<file path="config.mk">
export PLATFORM = asap7
export DESIGN_NAME = instruction_fetch_queue
export DESIGN_NICKNAME = d
export VERILOG_FILES = /design/src/rtl/instruction_fetch_queue.sv
export SDC_FILE = /design/constraint.sdc
export NUM_CORES = 1
export LEC_CHECK = 0
export ABC_AREA = 0
export BUFFER_PORTS_ARGS = -buffer_cell BUFx2_ASAP7_75t_R
export CAP_MARGIN = 20
export CORE_MARGIN = 1.2
export CORE_UTILIZATION = 55
export CORNER = TC
export DETAILED_ROUTE_END_ITERATION = 7
export PLACE_DENSITY = 0.81
export SETUP_SLACK_MARGIN = 50.0
export SKIP_LAST_GASP = 1
export SLEW_MARGIN = 5
export SYNTH_ARGS = -nofsm -noshare
export SYNTH_HDL_FRONTEND = slang
export SYNTH_SLANG_ARGS = --single-unit
</file>
<file path="constraint.sdc">
# times in ps, capacitances in fF
create_clock -name clk -period 460 [get_ports clk]
set_clock_uncertainty 10 [all_clocks]
set_input_delay 92 -clock clk [delete_from_list [all_inputs] [get_ports clk]]
set_output_delay 92 -clock clk [all_outputs]
set_load 2 [all_outputs]
</file>
<file path="src/rtl/instruction_fetch_queue.sv">
// Instruction fetch stage: owns the PC, issues single-cycle-latency imem reads and buffers
// returned words with their PCs in a small prefetch queue drained over valid/ready.
module instruction_fetch_queue #(
    parameter int unsigned      DATA_W   = 32,
    parameter int unsigned      ADDR_W   = 32,
    parameter int unsigned      DEPTH    = 4,
    parameter logic [ADDR_W-1:0] RESET_PC = '0
) (
    input  logic                       clk,
    input  logic                       rst,
    input  logic                       in_pc_sel,
    input  logic [ADDR_W-1:0]          in_pc_jump,
    input  logic                       stop_debug,
    input  logic                       load_program,
    input  logic [ADDR_W-1:0]          prog_addr,
    input  logic [DATA_W-1:0]          prog_data,
    input  logic                       prog_we,
    output logic [ADDR_W-1:0]          imem_addr,
    output logic                       imem_re,
    output logic                       imem_we,
    output logic [DATA_W-1:0]          imem_wdata,
    input  logic [DATA_W-1:0]          imem_rdata,
    output logic                       out_valid,
    input  logic                       in_ready,
    output logic [DATA_W-1:0]          out_instruction,
    output logic [ADDR_W-1:0]          out_pc,
    output logic [$clog2(DEPTH):0]     out_count
);

    localparam int unsigned PtrW = $clog2(DEPTH);
    localparam int unsigned CntW = PtrW + 1;

    logic [ADDR_W-1:0] pc_q, pc_d;
    logic [ADDR_W-1:0] req_pc_q, req_pc_d;
    logic              inflight_q, inflight_d;
    logic [PtrW-1:0]   head_q, head_d;
    logic [PtrW-1:0]   tail_q, tail_d;
    logic [CntW-1:0]   count_q, count_d;

    logic [DATA_W-1:0] instr_mem_q [DEPTH];
    logic [ADDR_W-1:0] pc_mem_q    [DEPTH];

    logic          flush;
    logic          issue_ok;
    logic          push;
    logic          pop;
    logic          not_empty;
    logic [CntW:0] occupancy;

    // Credit check counts the in-flight read but not a same-cycle pop, so a push never overflows.
    assign occupancy = {1'b0, count_q} + (CntW + 1)'(inflight_q);
    assign not_empty = (count_q != '0);
    assign flush     = load_program | in_pc_sel;
    assign issue_ok  = !rst && !load_program && !stop_debug && !in_pc_sel &&
                       (occupancy < (CntW + 1)'(DEPTH));
    assign push      = inflight_q & !flush;
    assign out_valid = not_empty & !stop_debug;
    assign pop       = out_valid & in_ready & !flush;

    assign imem_addr       = load_program ? prog_addr : pc_q;
    assign imem_re         = issue_ok;
    assign imem_we         = load_program & prog_we & !rst;
    assign imem_wdata      = prog_data;
    assign out_count       = count_q;
    assign out_instruction = not_empty ? instr_mem_q[head_q] : '0;
    assign out_pc          = not_empty ? pc_mem_q[head_q] : '0;

    always_comb begin
        pc_d       = pc_q;
        req_pc_d   = req_pc_q;
        head_d     = head_q;
        tail_d     = tail_q;
        count_d    = count_q;
        inflight_d = issue_ok;

        if (issue_ok) begin
            req_pc_d = pc_q;
        end

        if (load_program) begin
            pc_d    = RESET_PC;
            head_d  = '0;
            tail_d  = '0;
            count_d = '0;
        end else if (in_pc_sel) begin
            pc_d    = in_pc_jump;
            head_d  = '0;
            tail_d  = '0;
            count_d = '0;
        end else begin
            if (issue_ok) begin
                pc_d = pc_q + ADDR_W'(1);
            end
            if (push) begin
                tail_d = tail_q + PtrW'(1);
            end
            if (pop) begin
                head_d = head_q + PtrW'(1);
            end
            unique case ({push, pop})
                2'b10:   count_d = count_q + CntW'(1);
                2'b01:   count_d = count_q - CntW'(1);
                default: count_d = count_q;
            endcase
        end
    end

    always_ff @(posedge clk) begin
        if (rst) begin
            pc_q       <= RESET_PC;
            req_pc_q   <= '0;
            inflight_q <= 1'b0;
            head_q     <= '0;
            tail_q     <= '0;
            count_q    <= '0;
        end else begin
            pc_q       <= pc_d;
            req_pc_q   <= req_pc_d;
            inflight_q <= inflight_d;
            head_q     <= head_d;
            tail_q     <= tail_d;
            count_q    <= count_d;
        end
    end

    // Storage needs no reset: entries are only visible while count is non-zero.
    always_ff @(posedge clk) begin
        if (push && !rst) begin
            instr_mem_q[tail_q] <= imem_rdata;
            pc_mem_q[tail_q]    <= req_pc_q;
        end
    end

endmodule

</file>
### After elaboration in Yosys (flattened, before gate mapping)

Memories as Yosys holds them, arrays and structs flattened. A register that Yosys moved wholly into a read port is not among the register bits.
Cells that the tools add are included.

| word-level totals | value |
|---|---|
| ROM bits | 0 |
| output and inout bits | 134 |
| bits in latches | 0 |
| flip-flop bits (word level) | 72 |
| word-level logic and storage cells | 51 |
| memories kept | 2 |
| memory bits (writable) | 256 |

Memories:

| name | depth | width | rd ports | clocked after memory_dff | write ports | line | RTL |
|---|---|---|---|---|---|---|---|
| instr_mem_q | 4 | 32 | 1 | 1 | 1 | 40 | `logic [DATA_W-1:0] instr_mem_q [DEPTH];` |
| pc_mem_q | 4 | 32 | 1 | 1 | 1 | 41 | `logic [ADDR_W-1:0] pc_mem_q [DEPTH];` |

| cells by class | value |
|---|---|
| div/mod/pow operators | 0 |
| reductions and logical operators | 15 |
| muxes and demuxes | 12 |
| multipliers | 0 |
| $lt $le $gt $ge | 1 |
| bitwise logic cells | 7 |
| shift-type cells | 0 |
| eq/ne operators | 2 |
| add/sub/neg operators | 6 |

Operators with widths:

| cell | count |
|---|---|
| two-way mux 32 bit | 5 |
| adder 32 x 1 -> 32 bit (second input constant) | 1 |
| two-way mux 2 bit | 4 |
| bitwise AND 1 bit | 6 |
| case mux 3 bit (2 select lines) | 1 |
| logical AND 1 bit | 5 |
| zero test 1 bit | 5 |
| adder 2 x 1 -> 2 bit (second input constant) | 2 |
| adder 3 x 1 -> 4 bit | 1 |
| < comparator 4 x 3 -> 1 bit (second input constant) | 1 |
| nonzero test 2 bit | 2 |
| adder 3 x 1 -> 3 bit (second input constant) | 1 |
| nonzero test 3 bit | 1 |
| OR reduction 3 bit | 1 |
| subtractor 3 x 1 -> 3 bit (second input constant) | 1 |
| == test 2 x 1 -> 1 bit (second input constant) | 1 |
| == test 2 bit (second input constant) | 1 |
| two-way mux 1 bit | 2 |
| OR reduction 2 bit | 1 |
| bitwise OR 1 bit | 1 |

### Longest topological paths before layout

Gate-level depths: netlist (run 1).

| depth | value |
|---|---|
| depth after elaboration | 7 |
| depth in mapped cells | 8 |
| depth with buffers taken out | 6 |

### Least setup slack after synthesis (run 1)

OpenSTA, ideal clock, no wires.

| timing path | value |
|---|---|
| path type | in2out |
| from | in in_pc_sel |
| to | out imem_re |
| data arrival time | 291.0 ps |
| stages on the path | 6 |
| slack | 67.0 ps |
| buffers on the path | 3 |
| path through | BUFx3 > OR3x1 > OR4x1 > INVx1 > BUFx2 > BUFx2 |

| between the ends | value |
|---|---|
| word-level cells in the longest chain between the ends | 3 |

RTL lines:

| item | line | RTL |
|---|---|---|
| start, declared | 11 | `input logic in_pc_sel,` |
| zero test 1 bit | 54 | `assign issue_ok = !rst && !load_program && !stop_debug && !in_pc_sel &&` |
| logical AND 1 bit (2 in a row) | 54 |  |
| end, declared | 19 | `output logic imem_re,` |

No other way between the ends.

==> impl_results.md, run 1 <==
* Number of CTS-inserted buffers at 40
* N_diodes at 0
* CTS tree: done
* Reg2Reg Setup Slack at 69 ps
* Syn. warnings at 1
* Iter 0 DRT Violations at 394
* Via count at 16612
* R2R depth at 5
* Gr usage total at 11.2%
* Final hold slack at 9.14 ps
* Critical path cell sequence: BUFx12f > BUFx12f > NAND2x1 > OA211x2 > OA21x2 > BUFx2
* Final Non-Filler Cells at 2158
* LEAKAGE at 270 nW
* Routed wire length at 4.99 mm
* Routed len/inst at 2.31 microns
* Die Span Y at 23.0 microns
* Peak supply drop at 0.00279 V
* Setup-failing EPs final at 0
* Post-synth top area cell: DFFHQNx1
* Top cell by count, worst path: BUFx12f
* Final Cycle Share at 94.2%
* CP Class: reg2out
* Reg2reg start: pc_q[1]
* Antenna viol nets, final at 0
* Delay of the slowest critical-path stage at 76 ps
* Final Hold Viols at 0
* Die area at 529 sq um
* Worst Path Arrival at 331 ps
* Setup TNS at 0 ps
* Slew headroom at 44.4%
* Area growth, synth to finish at 9.82%
* Clk root buf: BUFx4
* Slowest CP cell: DFFHQNx3
* Crit Path Max Fanout at 20
* Measured slew at the worst slew-check pin at 178 ps
* Compound-cell area share of the yosys netlist at 27.8%
* Core Box Area at 416 sq um
* Achievable Freq at 2310 MHz
* Largest family of logic cells by synthesized area: compound AO/OA/AOI/OAI gates
* Total global routing overflow at 0
* CP endpoint: out_instruction[20]
* Maxcap violations at 0
* Initial Utilization at 56.2%
* DRC viols at 0
* RSZ-0062 raised after global routing: true
* Clock sinks at 330
* RD Place Congestion at 0.556
* # rows at 75
* Critical path startpoint category: flip-flop
* Fin. max-slew vios at 0
* Crit. End Element: primary output
* Synth top area cells: DFFHQNx1, NAND2x1, OA21x2
* Simple-gate share of the synthesized area at 21.3%
* # placed instances at 2074
* DP HPWL at 3.22 mm
* Pre-antenna DRT Iters at 4
* Reg2reg end: pc_q[27]
* Share of cells above drive strength 1 at 41.7%
* Register area share after synthesis at 41.2%
* Post-synthesis xor/xnor area fraction at 0.412%
* Power per cell area at 7070 nW/um^2
* I/O pins at 269
* Vias in the first global route at 15337
* Largest net degree at the start of global routing at 65
* Final Critical Period at 433 ps
* Synth top area share at 41.2%
* First-pass GRT wire length at 7.83 mm
* Layout Nets at 2119
* Mapped Cells at 1870
* Syn Area/Cell at 0.125 sq um
* Most used DFF post-synth: DFFHQNx1
* Outcome: complete, no violations
* #FFs+latches synth at 330
* Vias per Instance at 7.70
* Mapped Nets at 2005
* Distinct cells, synth at 31
* Netlist Area Pre-Place at 234 sq um
* Clock Pin Slew Worst Setup and Hold Paths at 16 ps
* Async set-reset flop share out of synthesis at 0%
* Hold Path Class: in2reg
* CTS HTree Levels at 2
* Critical Path RT at 358 ps
* # port buffers at 204
* CTS max path bufs at 3
* Adder-cell share of the synthesized area at 0%
* Die Width at 23.0 microns
* Worst-skew pair later-pin latency at 101 ps
-- what timing repair did --
item	in CTS	in global routing
setup buffers	7	2
gates resized for setup	53	2
endpoints found under the hold margin	0	5
hold buffers	0	5
endpoints found under the setup margin	65	65
gates cloned	4	0
pin swaps	1	0
-- power by group --
group / switching, mW / internal (mW)
sequential: 0.0370 / 0.915
combinational: 0.0713 / 0.111
clock: 0.302 / 0.377
total: 0.410 / 1.40
-- Yosys cell counts, types with 24 or more instances --
cell type and count:
BUFx2 181, NAND2x1 251, OA21x2 209, OA211x2 155
AO21x1 135, AO32x1 24, DFFHQNx1 330, INVx1 180
AND2x2 123, OR3x1 34, AOI21x1 58, AND3x1 42
NOR2x1 71
-- area by class of cell --
type                    count  area, sq um
fillers                  2113          159
multi-input cells        1173          116
flip-flops and latches    330         96.3
repair buffers            258         22.5
clock buffers              63         9.33
inverters                 180         7.95
well taps                 150         4.37
clock inverters             3        0.262
repair inverters            1       0.0583
-- metrics by stage --
step	instance area [sq um]	util (%)	power (mW)	worst slack [ps]
after floorplan	234	-	1.13	67.0
after global placement	243	58.5	1.16	62.8
final	256	61.7	1.81	26.7
after CTS	256	61.6	1.82	27.6
after detailed placement	243	58.5	1.16	58.9
after global routing	256	61.7	1.86	12.8
-- worst max-delay path: cells and delay by family, from the launching register on --
| family | cells | cell delay [ps] |
|---|---|---|
| AOI/OAI and AO/OA | 2 | 48 |
| buffers and inverters | 3 | 78 |
| DFF | 1 | 76 |
| and+or+nand+nor | 1 | 15 |
-- flip-flops by register name (all words and copies together), names as in the netlist, named ones only --
register	cells
head_q	2
instr_mem_q	128
pc_q	32
tail_q	2
req_pc_q	32
out_count	3
pc_mem_q	128
inflight_q	1
-- kinds of logic after synthesis --
kind of cell / count (synthesis)
AOI/OAI and AO/OA: 609
and+or+nand+nor: 558
buffers and inverters: 367
DFF: 330
xor gates and xnor gates: 6
-- routing by layer --
layer | wire length (microns) | global-route usage [%] | up-vias
M3 | 2330 | 22.1 | 1109
M6 | 2 | 0.128 | 0
M4 | 645 | 3.84 | 173
M2 | 1890 | 26.2 | 8852
M5 | 130 | 2.30 | 20
M1 | - | - | 6458
M7 | 0 | 0 | -
-- layout by cell type (no fill, tap or decap), types with 24 or more instances in the layout --
| cell | instances |
|---|---|
| OA21x2 | 209 |
| OR3x1 | 34 |
| DFFHQNx1 | 326 |
| AO32x1 | 24 |
| INVx1 | 178 |
| AND3x1 | 42 |
| AND2x2 | 123 |
| NOR2x1 | 71 |
| OA211x2 | 155 |
| BUFx2 | 220 |
| AOI21x1 | 58 |
| NAND2x1 | 251 |
| BUFx8 | 35 |
| AO21x1 | 135 |
-- worst min-delay path by stage --
stage / from / to / slack [ps] / depth (start not counted)
6_report: imem_rdata[10] / instr_mem_q[1][10] / 9 / 2
5_1_grt: imem_rdata[5] / instr_mem_q[1][5] / 0.1 / 2
3_3_place_gp: pc_mem_q[1][20] / pc_mem_q[1][20] / 44 / 1
2_1_floorplan: pc_mem_q[0][1] / pc_mem_q[0][1] / 43 / 1
3_5_place_dp: pc_mem_q[0][29] / pc_mem_q[0][29] / 45 / 1
4_1_cts: imem_rdata[17] / instr_mem_q[1][17] / 2 / 2
Note: power is estimated with default switching activity, not from simulation.
==> run 2, diff against run 1 <==
--- a/config.mk
+++ b/config.mk
@@ -8,6 +8,7 @@
 export ABC_AREA = 0
 export BUFFER_PORTS_ARGS = -buffer_cell BUFx2_ASAP7_75t_R
 export CAP_MARGIN = 20
+export CORE_ASPECT_RATIO = 2
 export CORE_MARGIN = 1.2
 export CORE_UTILIZATION = 55
 export CORNER = TC
==> constraint.sdc (replaced) <==
# times in ps, capacitances in fF
create_clock -name clk -period 460 [get_ports clk]
set_clock_uncertainty 10 [all_clocks]
set_input_delay 23 -clock clk [delete_from_list [all_inputs] [get_ports clk]]
set_output_delay 23 -clock clk [all_outputs]
set_load 2 [all_outputs]
==> impl_results.md, run 2 (synthesis results as in run 1) <==
* Outcome: complete, no violations
* Core Box Area at 420 sq um
* Initial Utilization at 55.6%
* Worst-skew pair later-pin latency at 89 ps
* Die Span Y at 31.5 microns
* Final Non-Filler Cells at 2403
* Setup-failing EPs final at 0
* Routed len/inst at 2.08 microns
* Clk root buf: BUFx8
* Die Width at 17.0 microns
* Final Critical Period at 426 ps
* Via count at 17361
* CP endpoint: out_instruction[4]
* CTS max path bufs at 3
* # placed instances at 2129
* Share of cells above drive strength 1 at 46.6%
* Worst Path Arrival at 393 ps
* Layout Nets at 2313
* N_diodes at 0
* Delay of the slowest critical-path stage at 89 ps
* Measured slew at the worst slew-check pin at 185 ps
* Iter 0 DRT Violations at 454
* CP Depth at 5
* RSZ-0062 raised after global routing: false
* Vias per Instance at 7.22
* # port buffers at 204
* Cell family with most CP delay: buffers and inverters
* Most frequent cells in the layout: BUFx2, DFFHQNx1, NAND2x1
* Largest registers: instr_mem_q (128), pc_mem_q (128)
* Power per cell area at 6460 nW/um^2
* Multi-input gate area at 116 sq um
* Fin. max-slew vios at 0
* Post-route cell area at 269 sq um
* Reg2reg start: pc_q[1]
* I/O pins at 269
* Largest net degree at the start of global routing at 101
* Routed wire length at 4.99 mm
* RD Place Congestion at 0.552
* Antenna viol nets, final at 0
* Post-place instance area at 244 sq um
* Area growth, synth to finish at 15.3%
* Crit Path Max Fanout at 100
* Setup TNS at 0 ps
* Reg2Reg Setup Slack at 67 ps
* Gr usage total at 10.9%
* LEAKAGE at 276 nW
* Critical path cell sequence: BUFx3 > BUFx24 > OA211x2 > OA21x2 > BUFx2
* Buffers plus inverters on the worst setup path at 3
* Commonest non-fill, non-tap cell in the layout: BUFx2
* DRC viols at 0
* DP HPWL at 3.13 mm
* Slowest CP cell: DFFHQNx3
* First-pass GRT wire length at 7.92 mm
* Fillers at 2075
* Total global routing overflow at 0
* Achievable Freq at 2350 MHz
* Critical path startpoint category: flip-flop
* Final hold slack at 4.09 ps
* Final Cycle Share at 92.7%
* Maxcap violations at 0
* Vias in the first global route at 16314
* Critical Path RT at 427 ps
* Reg2reg end: pc_q[27]
* Clock sinks at 330
* Die area at 535 sq um
* CTS HTree Levels at 1
* Pre-antenna DRT Iters at 4
* Crit. End Element: primary output
* # rows at 107
* CP Class: reg2out
* Number of CTS-inserted buffers at 17
* Register Area at 96.3 sq um
* Slew headroom at 42.1%
* Clock Pin Slew Worst Setup and Hold Paths at 19 ps
* CTS tree: done
* R2R depth at 6
* Peak supply drop at 0.00425 V
* Hold Path Class: in2reg
* Final Hold Viols at 0
## run 2: cell types whose count changed in the layout (fill, tap and decap cells not counted), sizes merged
cell	before	now
BUF	321	499
INV	184	186
CKINVDC	0	1
## run 2: worst min path at each step
| stage | from | slack [ps] | cells past startpoint | end |
|---|---|---|---|---|
| after floorplan | imem_rdata[0] | 21 | 1 | instr_mem_q[1][0] |
| after global placement | prog_data[10] | 36 | 0 | imem_wdata[10] |
| after detailed placement | prog_data[10] | 36 | 0 | imem_wdata[10] |
| after CTS | imem_rdata[22] | 0.3 | 5 | instr_mem_q[0][22] |
| after global routing | imem_rdata[30] | 0.1 | 5 | instr_mem_q[0][30] |
| final | imem_rdata[30] | 4 | 5 | instr_mem_q[0][30] |
## run 2: final cells by class
cell class / instances / share of cell area [%]
Multi-Input combinational cell: 1173 / 43.0
Sequential cell: 330 / 35.8
Timing Repair Buffer: 476 / 13.4
Inverter: 180 / 2.95
Tap cell: 214 / 2.32
Clock buffer: 23 / 2.24
Clock inverter: 7 / 0.336
## run 2: timing repair
action | 4_1_cts | 5_1_grt
setup buffers | 0 | 5
endpoints found under the setup margin | 26 | 26
pin swaps | 0 | 2
endpoints found under the hold margin | 171 | 8
hold buffers | 231 | 8
gates resized for setup | 3 | 4
cloned | 0 | 0
## run 2: stage by stage
| stage | setup WS, ps | util, % | power [mW] |
|---|---|---|---|
| global placement | 91.7 | 58.2 | 1.15 |
| CTS | 50.7 | 63.9 | 1.74 |
| global route | 50.2 | 64.1 | 1.77 |
| detailed placement | 86.4 | 58.2 | 1.16 |
| finish | 33.8 | 64.1 | 1.74 |
| floorplan | 141 | - | 1.13 |
## run 2: worst register-to-register path: stages (launching register included)
cell	delay, ps
DFFHQNx1	80
OR4x1	74
OR4x2	77
OR3x1	64
OR2x2	33
AO32x1	29
BUFx2	20
## run 2: per-layer routing
layer / global-route usage [%] / up-vias / wire [microns]
M6: 0.0594 / 0 / 1
M4: 2.46 / 126 / 485
M1: - / 6834 / -
M7: 0 / - / 0
M2: 23.5 / 9475 / 1740
M3: 24.8 / 918 / 2670
M5: 1.80 / 8 / 95
## run 2: power by group
group / internal [mW] / switching, mW / total (mW)
combinational: 0.133 / 0.0788 / 0.212
clock: 0.283 / 0.296 / 0.580
sequential: 0.910 / 0.0368 / 0.947
total: 1.33 / 0.412 / 1.74
==> run 3, diff against run 2 <==
--- a/config.mk
+++ b/config.mk
@@ -5,7 +5,6 @@
 export SDC_FILE = /design/constraint.sdc
 export NUM_CORES = 1
 export LEC_CHECK = 0
-export ABC_AREA = 0
 export BUFFER_PORTS_ARGS = -buffer_cell BUFx2_ASAP7_75t_R
 export CAP_MARGIN = 20
 export CORE_ASPECT_RATIO = 2
@@ -14,7 +13,7 @@
 export CORNER = TC
 export DETAILED_ROUTE_END_ITERATION = 7
 export PLACE_DENSITY = 0.81
-export SETUP_SLACK_MARGIN = 50.0
+export SETUP_SLACK_MARGIN = 20.0
 export SKIP_LAST_GASP = 1
 export SLEW_MARGIN = 5
 export SYNTH_ARGS = -nofsm -noshare
==> impl_results.md, run 3 (synthesis results as in run 1) <==
* RD Place Congestion at 0.552
* Worst setup margin at 37.3 ps
* DP HPWL at 3.13 mm
* Final Hold Viols at 0
* Area growth, synth to finish at 15.2%
* Largest net degree at the start of global routing at 101
* Critical Path RT at 427 ps
* Multi-input gate area at 116 sq um
* Clock sinks at 330
* R2R depth at 6
* Maxcap violations at 0
* Share of cells above drive strength 1 at 46.4%
* # placed instances at 2129
* Initial Utilization at 55.6%
* Final Non-Filler Cells at 2403
* CP Class: reg2out
* Setup-failing EPs final at 0
* Slowest CP cell: DFFHQNx3
* Power per cell area at 6460 nW/um^2
* Most frequent cells in the layout: BUFx2, DFFHQNx1, NAND2x1
* Routed wire length at 4.99 mm
* # rows at 107
* Measured slew at the worst slew-check pin at 243 ps
* # port buffers at 204
* Gr usage total at 10.9%
* CTS HTree Levels at 1
* Antenna viol nets, final at 0
* Register Area at 96.3 sq um
* Slew headroom at 24.0%
* Critical path startpoint category: flip-flop
* Largest registers: instr_mem_q (128), pc_mem_q (128)
* Post_cts resized at 0
* N_diodes at 0
* RSZ-0062 raised after global routing: false
* Total global routing overflow at 0
* Die Width at 17.0 microns
* Clk root buf: BUFx8
* Number of CTS-inserted buffers at 17
* Delay of the slowest critical-path stage at 90 ps
* Setup WS pre-CTS at 86.4 ps
* Layout Nets at 2313
* Hold Path Class: in2reg
* CTS tree: done
* Worst-skew pair later-pin latency at 89 ps
* Crit. End Element: primary output
* DRC viols at 0
* Final Cycle Share at 91.9%
* Critical path cell sequence: BUFx10 > OA211x2 > OA21x2 > BUFx2
* Core Box Area at 420 sq um
* Setup TNS at 0 ps
* Vias per Instance at 7.26
* LEAKAGE at 275 nW
* Fillers at 2075
* Die area at 535 sq um
* Commonest non-fill, non-tap cell in the layout: BUFx2
* Clock Pin Slew Worst Setup and Hold Paths at 18 ps
* Achievable Freq at 2370 MHz
* Outcome: complete, no violations
* Iter 0 DRT Violations at 476
* Worst Path Arrival at 390 ps
* Vias in the first global route at 16313
* Die Span Y at 31.5 microns
* Peak supply drop at 0.00424 V
* Fin. max-slew vios at 0
* Via count at 17443
* CTS max path bufs at 3
* Hold path depth at 5
* Crit Path Max Fanout at 88
* Routed len/inst at 2.08 microns
* First-pass GRT wire length at 7.93 mm
* Final Critical Period at 423 ps
* Pre-antenna DRT Iters at 4
* I/O pins at 269
-- run 3: layout make-up --
| cell class | count | share of cell area, % |
|---|---|---|
| clock buffer | 23 | 2.24 |
| clock inverter | 7 | 0.336 |
| inverter | 180 | 2.94 |
| multi-input combinational | 1173 | 43.0 |
| sequential | 330 | 35.8 |
| tap | 214 | 2.32 |
| timing repair buffer | 476 | 13.4 |
-- run 3: final timing paths --
path	startpoint	slack [ps]	endpoint
max reg2reg	pc_q[1]	53	pc_q[27]
min reg2reg	pc_mem_q[0][31]	44	pc_mem_q[0][31]
min	imem_rdata[30]	4	instr_mem_q[0][30]
max	flip-flop	37	out_instruction[23]
-- run 3: per-layer routing --
layer / global-route usage [%] / vias to the layer above / wire length [microns]
M1: - / 6834 / -
M2: 23.6 / 9507 / 1740
M3: 24.7 / 966 / 2660
M4: 2.46 / 128 / 494
M5: 1.78 / 8 / 93
M6: 0.0594 / 0 / 1
M7: 0 / - / 0
-- run 3: worst max-delay path: cells and delay by family (launching register included) --
family	cells	cell delay, ps
DFF	1	90
buffers and inverters	2	67
AOI/OAI and AO/OA	2	93
-- run 3: per-stage QoR --
| stage | hold WS [ps] | instance area (sq um) | utilization [%] | power, mW |
|---|---|---|---|---|
| after global placement | 36.0 | 244 | 58.2 | 1.15 |
| after CTS | 0.252 | 268 | 63.9 | 1.74 |
| after floorplan | 21.2 | 234 | - | 1.13 |
| after global routing | 0.130 | 269 | 64.1 | 1.77 |
| after detailed placement | 36.0 | 244 | 58.2 | 1.16 |
| final | 4.41 | 269 | 64.1 | 1.74 |
-- run 3: timing repair --
action	4_1_cts	5_1_grt
endpoints found under the hold margin	170	8
setup endpoints to repair	0	10
setup buffers	0	5
hold buffers	231	8
-- run 3: where the power goes --
part	total [mW]	internal, mW	switching (mW)
logic	0.211	0.133	0.0787
registers	0.947	0.910	0.0369
clock network	0.580	0.283	0.297
